===== config.mk =====
export PLATFORM = ihp-sg13g2
export DESIGN_NAME = ov7670_config_sequencer
export DESIGN_NICKNAME = d
export VERILOG_FILES = /design/src/rtl/ov7670_config_sequencer.sv
export SDC_FILE = /design/constraint.sdc
export NUM_CORES = 1
export LEC_CHECK = 0
export ABC_AREA = 1
export BUFFER_PORTS_ARGS = -buffer_cell sg13g2_buf_2
export CELL_PAD_IN_SITES_DETAIL_PLACEMENT = 1
export CELL_PAD_IN_SITES_GLOBAL_PLACEMENT = 2
export CORE_MARGIN = 35
export CORE_UTILIZATION = 35
export DETAILED_ROUTE_END_ITERATION = 16
export PLACE_DENSITY = 0.9
export SETUP_SLACK_MARGIN = 0.05
export SYNTH_ARGS = -nofsm -noshare
export SYNTH_HDL_FRONTEND = slang
export SYNTH_SLANG_ARGS = --single-unit

===== constraint.sdc =====
create_clock -name clk -period 1.7 [get_ports clk]
set_clock_uncertainty 0.1 [all_clocks]
set_input_delay 0.17 -clock clk [delete_from_list [all_inputs] [get_ports clk]]
set_output_delay 0.17 -clock clk [all_outputs]
set_load 0.02 [all_outputs]

===== src/rtl/ov7670_config_sequencer.sv =====
// OV7670 configuration sequencer: walks a register/value ROM and issues SCCB writes,
// with NACK retries, delay entries and an end marker.
//
// state     | meaning
// ----------+--------------------------------------------------------
// IDLE      | waiting for start after reset
// FETCH     | rom_en high for one cycle, ROM registers the word
// DECODE    | classify word: end marker, delay marker or register write
// SEND      | sccb_valid high until the master accepts
// WAIT_DONE | waiting for the master to report completion / NACK
// DELAY     | counting down DELAY_CYCLES
// DONE      | run finished, done held until the next start
module ov7670_config_sequencer #(
    parameter int DELAY_CYCLES = 1_000_000,
    parameter int MAX_RETRY    = 3
) (
    input  logic        clk,
    input  logic        rst,
    input  logic        start,
    output logic [7:0]  rom_addr,
    output logic        rom_en,
    input  logic [15:0] rom_dout,
    output logic        sccb_valid,
    output logic [7:0]  sccb_reg,
    output logic [7:0]  sccb_data,
    input  logic        sccb_ready,
    input  logic        sccb_done,
    input  logic        sccb_nack,
    output logic        busy,
    output logic        done,
    output logic        err
);

    localparam int DW = (DELAY_CYCLES > 1) ? $clog2(DELAY_CYCLES) : 1;
    localparam int RW = (MAX_RETRY > 0) ? $clog2(MAX_RETRY + 1) : 1;
    localparam logic [DW-1:0] DELAY_LOAD = DW'(DELAY_CYCLES - 1);
    localparam logic [RW-1:0] RETRY_MAX  = RW'(MAX_RETRY);

    localparam logic [15:0] WORD_END   = 16'hFFFF;
    localparam logic [15:0] WORD_DELAY = 16'hFFF0;

    localparam logic [2:0] S_IDLE      = 3'd0;
    localparam logic [2:0] S_FETCH     = 3'd1;
    localparam logic [2:0] S_DECODE    = 3'd2;
    localparam logic [2:0] S_SEND      = 3'd3;
    localparam logic [2:0] S_WAIT_DONE = 3'd4;
    localparam logic [2:0] S_DELAY     = 3'd5;
    localparam logic [2:0] S_DONE      = 3'd6;

    logic [2:0]    state;
    logic [RW-1:0] retry_cnt;
    logic [DW-1:0] delay_cnt;
    logic          advance;

    always_comb begin
        rom_en  = (state == S_FETCH);
        busy    = (state != S_IDLE) && (state != S_DONE);
        advance = 1'b0;
        if (state == S_WAIT_DONE && sccb_done && (!sccb_nack || retry_cnt == RETRY_MAX))
            advance = 1'b1;
        if (state == S_DELAY && delay_cnt == '0)
            advance = 1'b1;
    end

    always_ff @(posedge clk) begin
        if (rst) begin
            state      <= S_IDLE;
            rom_addr   <= '0;
            sccb_valid <= 1'b0;
            sccb_reg   <= '0;
            sccb_data  <= '0;
            done       <= 1'b0;
            err        <= 1'b0;
            retry_cnt  <= '0;
            delay_cnt  <= '0;
        end else begin
            case (state)
                S_IDLE, S_DONE: begin
                    if (start) begin
                        rom_addr  <= '0;
                        err       <= 1'b0;
                        done      <= 1'b0;
                        retry_cnt <= '0;
                        state     <= S_FETCH;
                    end
                end
                S_FETCH: state <= S_DECODE;
                S_DECODE: begin
                    if (rom_dout == WORD_END) begin
                        done  <= 1'b1;
                        state <= S_DONE;
                    end else if (rom_dout == WORD_DELAY) begin
                        delay_cnt <= DELAY_LOAD;
                        state     <= S_DELAY;
                    end else begin
                        sccb_reg   <= rom_dout[15:8];
                        sccb_data  <= rom_dout[7:0];
                        sccb_valid <= 1'b1;
                        state      <= S_SEND;
                    end
                end
                S_SEND: begin
                    if (sccb_ready) begin
                        sccb_valid <= 1'b0;
                        state      <= S_WAIT_DONE;
                    end
                end
                S_WAIT_DONE: begin
                    if (sccb_done) begin
                        if (!sccb_nack) begin
                            retry_cnt <= '0;
                        end else if (retry_cnt < RETRY_MAX) begin
                            // same reg/val are still latched, just re-raise valid
                            retry_cnt  <= retry_cnt + RW'(1);
                            sccb_valid <= 1'b1;
                            state      <= S_SEND;
                        end else begin
                            err       <= 1'b1;
                            retry_cnt <= '0;
                        end
                    end
                end
                S_DELAY: begin
                    if (delay_cnt != '0)
                        delay_cnt <= delay_cnt - DW'(1);
                end
                default: state <= S_IDLE;
            endcase

            // last ROM address terminates the run instead of wrapping
            if (advance) begin
                if (rom_addr == 8'hFF) begin
                    done  <= 1'b1;
                    state <= S_DONE;
                end else begin
                    rom_addr <= rom_addr + 8'd1;
                    state    <= S_FETCH;
                end
            end
        end
    end

endmodule


Word-level counts from Yosys, hierarchy flattened
Cells that the tools add are included.
Storage, ports and cells
  register bits after elaboration: 52
  bits in latches: 0
  bits in writable memories: 0
  bits in read-only memories: 0
  input port bits: 22
  logic and storage cells: 104
  memories: 0
Cells by class
  add/subtract/negate cells: 3
  $mul: 0
  div/mod/pow operators: 0
  magnitude comparators: 1
  equal/unequal tests: 27
  shift operators: 0
  muxes and demuxes: 42
  bitwise gates (word level): 2
  reduce and logical (&&, ||, !) cells: 20
Operators by type and width (number)
  two-way mux 20 bit: 3
  one-hot mux 20 bit (2 select lines): 1
  equality test 16 bit, second input constant: 2
  two-way mux 8 bit: 4
  two-way mux 3 bit: 9
  logical NOT 20 bit: 1
  nonzero test 20 bit: 1
  subtractor 20 x 1 -> 20 bit, second input constant: 1
  != test 2 bit, second input constant: 9
  one-hot mux 3 bit (6 select lines): 1
  two-way mux 1 bit: 16
  != test 3 bit, second input constant: 5
  equality test 3 bit, second input constant: 3
  adder 8 x 1 -> 8 bit, second input constant: 1
  equality test 8 bit, second input constant: 1
  two-way mux 2 bit: 4
  AND reduction 7 bit: 1
  equality test 3 x 2 -> 1 bit, second input constant: 2
  AND reduction 3 bit: 2
  AND reduction 6 bit: 1
  nonzero test 3 bit: 2
  AND reduction 5 bit: 1
  logical AND 1 bit: 4
  != test 2 x 1 -> 1 bit, second input constant: 2
  15 further kinds: 18

Longest topological paths before layout
Gate-level depths: netlist of run 1.
  word-level depth: 7
  mapped depth: 12

Worst setup path after synthesis of run 1
No wires, ideal clock.
  path kind: register to register
  start: register delay_cnt[0]
  end: register rom_addr[7]
  library setup time: 0.127 ns
  arrival: 1.281 ns
  data required time: 1.473 ns
  slack: 0.192 ns
  stages on the path, launching flop included: 10
  path buffers: 0
  clock period less this slack: 1.508 ns
  path through: dfrbpq_1 > nor2_2 > nand3_1 > nor3_2 > nand3_1 > nor2b_2 > nand3_1 > nand2_2 > nand4_1 > a21oi_1
Between the ends
  longest elaborated chain between the ends: 4
Ends and longest elaborated chain
  start: declaration: RTL line 52  | logic [DW-1:0] delay_cnt;
  start signal: assignment: RTL line 125  | delay_cnt <= delay_cnt - DW'(1);
  logical NOT 20 bit: RTL line 61  | if (state == S_DELAY && delay_cnt == '0)
  logical AND 1 bit: RTL line 61
  two-way mux 1 bit: RTL line 61
  two-way mux 8 bit: RTL line 131  | if (advance) begin
  end signal: assignment: RTL line 136  | rom_addr <= rom_addr + 8'd1;
  end: declaration: RTL line 20  | output logic [7:0] rom_addr,
Every way passes these cells.
A chain may end at the register's enable or synchronous reset.

Final worst setup path of run 1
  start: register delay_cnt[1]
  end: register delay_cnt[15]
Between the ends
  longest elaborated chain between the ends: 3
  elaborated cells on any way between the ends: 6
  classes of those cells: add/sub (1); eq/ne (1); mux (2); reduce/logical (2)
Ends and longest elaborated chain (RTL line)
  subtractor 20 x 1 -> 20 bit / nonzero test 20 bit (equally long branches): 125, 124
  two-way mux 20 bit / != test 2 x 1 -> 1 bit (equally long branches)
  one-hot mux 20 bit (2 select lines) / AND reduction 4 bit (equally long branches)
Parallel ways exist; a longest one is shown, timed or not. The select of a mux whose other input is x is not followed.

==> results of run 1 <==
cell usage in the layout (no fill, tap or decap), types with 15 or more instances in the layout:
master    count
a21oi_1      51
o21ai_1      37
dfrbpq_1     50
nand2_1      49
buf_2        54
nand3_1      15
nor2_1       35
buf_1        28
inv_1        63
tiehi        52
what timing repair did:
action,CTS,global route
endpoints found under the hold margin,0,0
setup buffers,0,11
resized for setup,0,15
setup endpoints to repair,0,29
hold buffers,0,0
metal layers:
layer | wire length, um | part of all wire
Metal2 | 6998 | 0.60
Metal3 | 4638 | 0.40
Metal4 | 72 | 0.0061
Metal5 | 0 | 0
how the worst max path moves through the flow:
stage,start,endpoint,slack [ps],depth (start not counted)
final,delay_cnt[1]$_SDFFE_PP0P_,delay_cnt[15]$_SDFFE_PP0P_,150,11
after global routing,delay_cnt[1]$_SDFFE_PP0P_,rom_addr[7]$_SDFF_PP0_,7,10
after CTS,delay_cnt[5]$_SDFFE_PP0P_,delay_cnt[15]$_SDFFE_PP0P_,70,11
after detailed placement,rom_dout[5],delay_cnt[1]$_SDFFE_PP0P_,-30,13
after global placement,rom_dout[5],delay_cnt[15]$_SDFFE_PP0P_,60,13
after floorplan,delay_cnt[0]$_SDFFE_PP0P_,rom_addr[7]$_SDFF_PP0_,190,9
power breakdown:
group | total (uW) | internal, uW | switching [uW]
logic | 1760 | 666 | 1090
registers | 2240 | 2110 | 126
clock network | 489 | 203 | 286
total | 4490 | 2980 | 1500
area by class of cell:
class	count	area, um^2
Clock buffer	9	130.6
Clock inverter	4	21.77
Fill cell	1060	7798
Inverter	63	350.2
Multi-Input combinational cell	247	2199
Sequential cell	52	2551
Tie cell	52	377.4
Timing Repair Buffer	85	745.7
critical path, stage by stage (launching register included):
cell and delay, ps:
dfrbpq_2 190, nor2_2 80, nand3_1 140, nor3_2 130, buf_2 110, nand4_1 150
nor3_2 140, nor2b_2 70, buf_2 120, o21ai_1 70, nand2_1 70, a21oi_1 70
through the flow:
step           utilization  cells  power [uW]  cell area (um^2)
5_1_grt             0.4498    512        4812              6376
6_report            0.4498    512        4487              6376
3_5_place_dp        0.4304    488        3928              6100
3_3_place_gp        0.4304    488        3861              6100
4_1_cts             0.4411    501        4418              6252
2_1_floorplan            -    423        3336              5521
logic make-up (layout without fill, tap and decap cells):
family | count (synthesis) | count (layout) | synth area share
flops | 52 | 52 | 0.4946
xor+xnor | 4 | 4 | 0.01127
buf+inv | 72 | 161 | 0.08278
other cells | 1 | 52 | 0.001409
compound gates | 96 | 96 | 0.1726
simple gates | 147 | 147 | 0.2374
==> run_results.csv, run 1 <==
group,metric,value,unit
run_status,status,"finished, final reports clean",
critical_path,crit_type,"reg2reg",
timing,tightest_slew,221.8,ps
floorplanning,nWellTaps,0,
clocking,cts_buffers,9,
yosys,ys_ff_latch,52,
placement,place_congestion,0.4898,
clocking,cts-root-buf,"buf_4",
clocking,clock_sinks,52,
critical_path,cp-start-kind,"register",
critical_path,end_kind,"register",
timing,hold_viol,0,
hold_path,whs_endpoint,"sccb_reg[4]$_SDFFE_PP0P_",
route,wl_per_cell,22.87,um
route,drt_first_pass_iters,4,
yosys,synth_most_common_cell,"inv_1",
yosys,yosys_warnings,1,
global_routing,globalRoutemetal3Util,0.06567,
placement,detailed_place_hpwl,9602,um
global_routing,grt_usage,0.04308,
pwr,p_leak,0.4572,uW
hold_path,worst_hold_path.num_cells,3,
hold_path,hold_path.class,"in2reg",
finish,fin_nets,532,
finish,regMostFlops,"delay_cnt",
floorplanning,dieArea,36600,um^2
clocking,insertion_delay,250,ps
critical_path,required,1710,ps
critical_path,crit_arrival,1560,ps
clocking,clk_pin_slew,50,ps
pwr,power_density,703.8,nW/um^2
route,ant_nets,0,
global_routing,grt_max_degree,9,
floorplanning,core,14170,um^2
pwr,ir_drop,0.01278,V
floorplanning,num_rows,31,
floorplanning,die_h,191.3,um
floorplanning,fp.dieW,191.3,um
placement,io_buffers,50,
global_routing,grt_util_metal4,0,
finish,diodes,0,
route,drc,0,
yosys,synthCells,372,
route,wl,11710,um
global_routing,top_usage_layer,"Metal2",
yosys,avgSynthCellArea,13.85,um^2
timing,maxSlewViolCount,0,
timing,fmax,644.9,MHz
timing,tns,0,ps
yosys,ys.flop_type,"dfrbpq_1",
timing,rsz0062_at_grt,"true",
route,vias_per_cell,5.201,
global_routing,antenna_found_initial,0,
critical_path,rrSetupSlack,150,ps
critical_path,cp_max_fo,6,
clocking,cts_tree,"done",
yosys,synth_cell_type_count,27,
clocking,cts_buffer_depth,2,
yosys,synth_area_leader_cell,"dfrbpq_1",
timing,setup-violations-final,0,
finish,area_delta_synth_final,23.78,%
route,vias,2663,
global_routing,grt.metal2_usage,0.1114,
floorplanning,ios,51,
global_routing,grt_pass1_wl,18220,um
timing,fin_crit,1551,ps
timing,finalCritPeriodShare,0.9121,
clocking,htree_levels,3,
yosys,netlist.area_leader.share,0.4946,
yosys,seq_area_frac_synth,0.4946,
global_routing,grt_pass1_vias,2835,
timing,relSlewSlack,0.9116,
route,drt-initial-drc-count,105,
timing,setup_slack,149.4,ps
placement,place_ws,-33.71,ps
flow_run,cap_violations,0,
global_routing,overflow,0,
yosys,ys_top_cells_by_count,"62 x inv_1, 52 x dfrbpq_1, 51 x a21oi_1, 50 x nand2_1, 38 x nor2_1",
timing,drv_fanout,0,
finish,largest_reg_flops,20,
critical_path,rr_worst_depth,11,
critical_path,rr_startpoint,"delay_cnt[1]$_SDFFE_PP0P_",
timing,hold_ws,32.86,ps
finish,drive_gt1_frac,0.1738,
hold_path,worstHoldStart,"rom_dout[12]",
critical_path,reg2reg_to,"delay_cnt[15]$_SDFFE_PP0P_",
yosys,synth_area,5151,um^2
yosys,synthTopCellsByArea,"dfrbpq_1 49%, a21oi_1 9.0%, nand2_1 7.0%, inv_1 6.6%, o21ai_1 6.5%",
floorplanning,start_util,0.3634,
Note: power is estimated with default switching activity, not from simulation.
==> run 2, diff against run 1 <==
==> constraint.sdc (replaced) <==
create_clock -name clk -period 1.9 [get_ports clk]
set_clock_uncertainty 0.1 [all_clocks]
set_input_delay 0.19 -clock clk [delete_from_list [all_inputs] [get_ports clk]]
set_output_delay 0.19 -clock clk [all_outputs]
set_load 0.02 [all_outputs]
==> run 2 against run 1 <==
  * Worst setup slack better by 71 ps
  * Via count decreased by 2.1%
  * Non-clock buffer count shrank 13
  * Routed wire length down 5.6%
  * Register-to-register slack improved by 70 ps
  * Largest power group unchanged
  * Global-route usage decreased by 0.19 points
  * Combinational power down 20%
  * Clock-buffer cell count stayed put
  * Flip-flop and latch count is the same
  * Die area is the same
  * Final area shrank 2.5%
  * Clock power is 12% lower
==> run_results.csv, run 2 (synthesis gave the netlist of run 1 again) <==
group,metric,value,unit
run_status,status,"finished, final reports clean",
finish,instances_no_fill,499,
route,wl,11050,um
critical_path,cp_max_fo,8,
critical_path,end_kind,"register",
timing,rsz0062_at_grt,"false",
flow_run,cap_violations,0,
timing,tns,0,ps
floorplanning,start_util,0.3634,
critical_path,required,1910,ps
critical_path,reg2reg_to,"delay_cnt[1]$_SDFFE_PP0P_",
placement,place_ws,147.2,ps
route,ant_nets,0,
finish,layout_commonest_cell,"inv_1",
clocking,clk_pin_slew,50,ps
route,vias,2607,
hold_path,hold_path.class,"in2reg",
floorplanning,ios,51,
pwr,power_density,615.5,nW/um^2
clocking,insertion_delay,240,ps
finish,drive_gt1_frac,0.1463,
finish,diodes,0,
finish,final_cell_mix,"66 x inv_1, 52 x dfrbpq_1, 52 x tiehi, 52 x buf_2, 51 x a21oi_1",
clocking,htree_levels,3,
timing,tightest_slew,279.0,ps
critical_path,crit_top_cell,"nor2_1",
timing,relSlewSlack,0.8887,
route,wl_per_cell,22.15,um
timing,setup_slack,220.5,ps
floorplanning,nWellTaps,0,
timing,hold_ws,59.95,ps
global_routing,grt_max_degree,9,
finish,area_delta_synth_final,20.68,%
route,drc,0,
clocking,clock_sinks,52,
clocking,ctsResizeCount,0,
global_routing,grt_pass1_vias,2785,
critical_path,rr_startpoint,"state[2]$_SDFFE_PP0P_",
hold_path,whs_endpoint,"sccb_reg[4]$_SDFFE_PP0P_",
floorplanning,core,14170,um^2
floorplanning,fp.dieW,191.3,um
route,drt_first_pass_iters,4,
clocking,cts-root-buf,"buf_4",
critical_path,crit_arrival,1690,ps
global_routing,grt_usage,0.04121,
critical_path,cp-start-kind,"register",
global_routing,antenna_found_initial,0,
critical_path,max_stage_delay,200,ps
finish,largest_reg_flops,20,
timing,finalCritPeriodShare,0.8840,
critical_path,crit_type,"reg2reg",
timing,drv_fanout,0,
clocking,cts_tree,"done",
critical_path,rrSetupSlack,220,ps
critical_path,cp_slowest_cell,"nor2_1",
pwr,ir_drop,0.008947,V
clocking,cts_buffer_depth,2,
placement,detailed_place_hpwl,9211,um
placement,io_buffers,50,
clocking,cts_buffers,9,
route,vias_per_cell,5.224,
placement,place_congestion,0.4915,
timing,maxSlewViolCount,0,
floorplanning,dieArea,36600,um^2
hold_path,worstHoldStart,"rom_dout[12]",
hold_path,worst_hold_path.num_cells,3,
critical_path,rr_worst_depth,11,
floorplanning,die_h,191.3,um
global_routing,grt_pass1_wl,17370,um
timing,fmax,595.4,MHz
placement,place_inst,485,
finish,fin_nets,519,
finish,regMostFlops,"delay_cnt",
pwr,p_leak,0.4679,uW
critical_path,path_cells,"inv_1 -> nand2_1 -> nor2_1 -> nor2b_1 -> nor2_1 -> nor2_1 -> nor2b_1 -> buf_2 -> buf_1 -> o21ai_1 -> a21oi_1",
floorplanning,num_rows,31,
route,drt-initial-drc-count,82,
timing,setup-violations-final,0,
timing,fin_crit,1680,ps
global_routing,overflow,0,
timing,hold_viol,0,
## run 2: worst max-delay path by stage
stage | startpoint | to | slack [ps] | cells past startpoint
2_1_floorplan | delay_cnt[0]$_SDFFE_PP0P_ | rom_addr[7]$_SDFF_PP0_ | 390 | 9
6_report | state[2]$_SDFFE_PP0P_ | delay_cnt[1]$_SDFFE_PP0P_ | 220 | 11
4_1_cts | delay_cnt[0]$_SDFFE_PP0P_ | rom_addr[7]$_SDFF_PP0_ | 120 | 9
3_5_place_dp | delay_cnt[0]$_SDFFE_PP0P_ | rom_addr[7]$_SDFF_PP0_ | 150 | 9
5_1_grt | state[2]$_SDFFE_PP0P_ | delay_cnt[4]$_SDFFE_PP0P_ | 70 | 11
3_3_place_gp | delay_cnt[0]$_SDFFE_PP0P_ | rom_addr[7]$_SDFF_PP0_ | 240 | 9
## run 2: critical path, delay by kind of cell, from the launching register on
family          cells  cell delay [ps]
flops               1              190
compound gates      2              150
buf+inv             3              330
simple gates        6              800
## run 2: power breakdown
part	internal (uW)	total (uW)	switching [uW]
sequential	1890	2000	112
combinational	485	1400	912
clock	181	428	246
total	2560	3830	1270
## run 2: cell type report
class | instances | area (um^2)
fillers | 1064 | 7958
clock buffers | 9 | 130.6
multi-input cells | 247 | 2170
repair buffers | 72 | 624.2
flip-flops and latches | 52 | 2547
clock inverters | 4 | 21.77
tie cells | 52 | 377.4
inverters | 63 | 344.7
## run 2: metal layers
metal   track usage  wire, um  vias to the layer above
Metal1            -         -                     1448
Metal5            0         0                        -
Metal2       0.1050      6511                     1151
Metal3      0.06406      4519                        8
Metal4            0        19                        0
## run 2: through the flow
step,instance area [um^2],util,power [uW]
after global routing,6216,0.4386,4096
after CTS,6202,0.4375,3873
final,6216,0.4386,3826
after detailed placement,6049,0.4268,3435
after floorplan,5521,-,2985
after global placement,6049,0.4268,3390
## run 2: repair_timing
item / 4_1_cts / 5_1_grt
setup buffers: 0 / 1
hold buffers: 0 / 0
setup endpoints to repair: 0 / 25
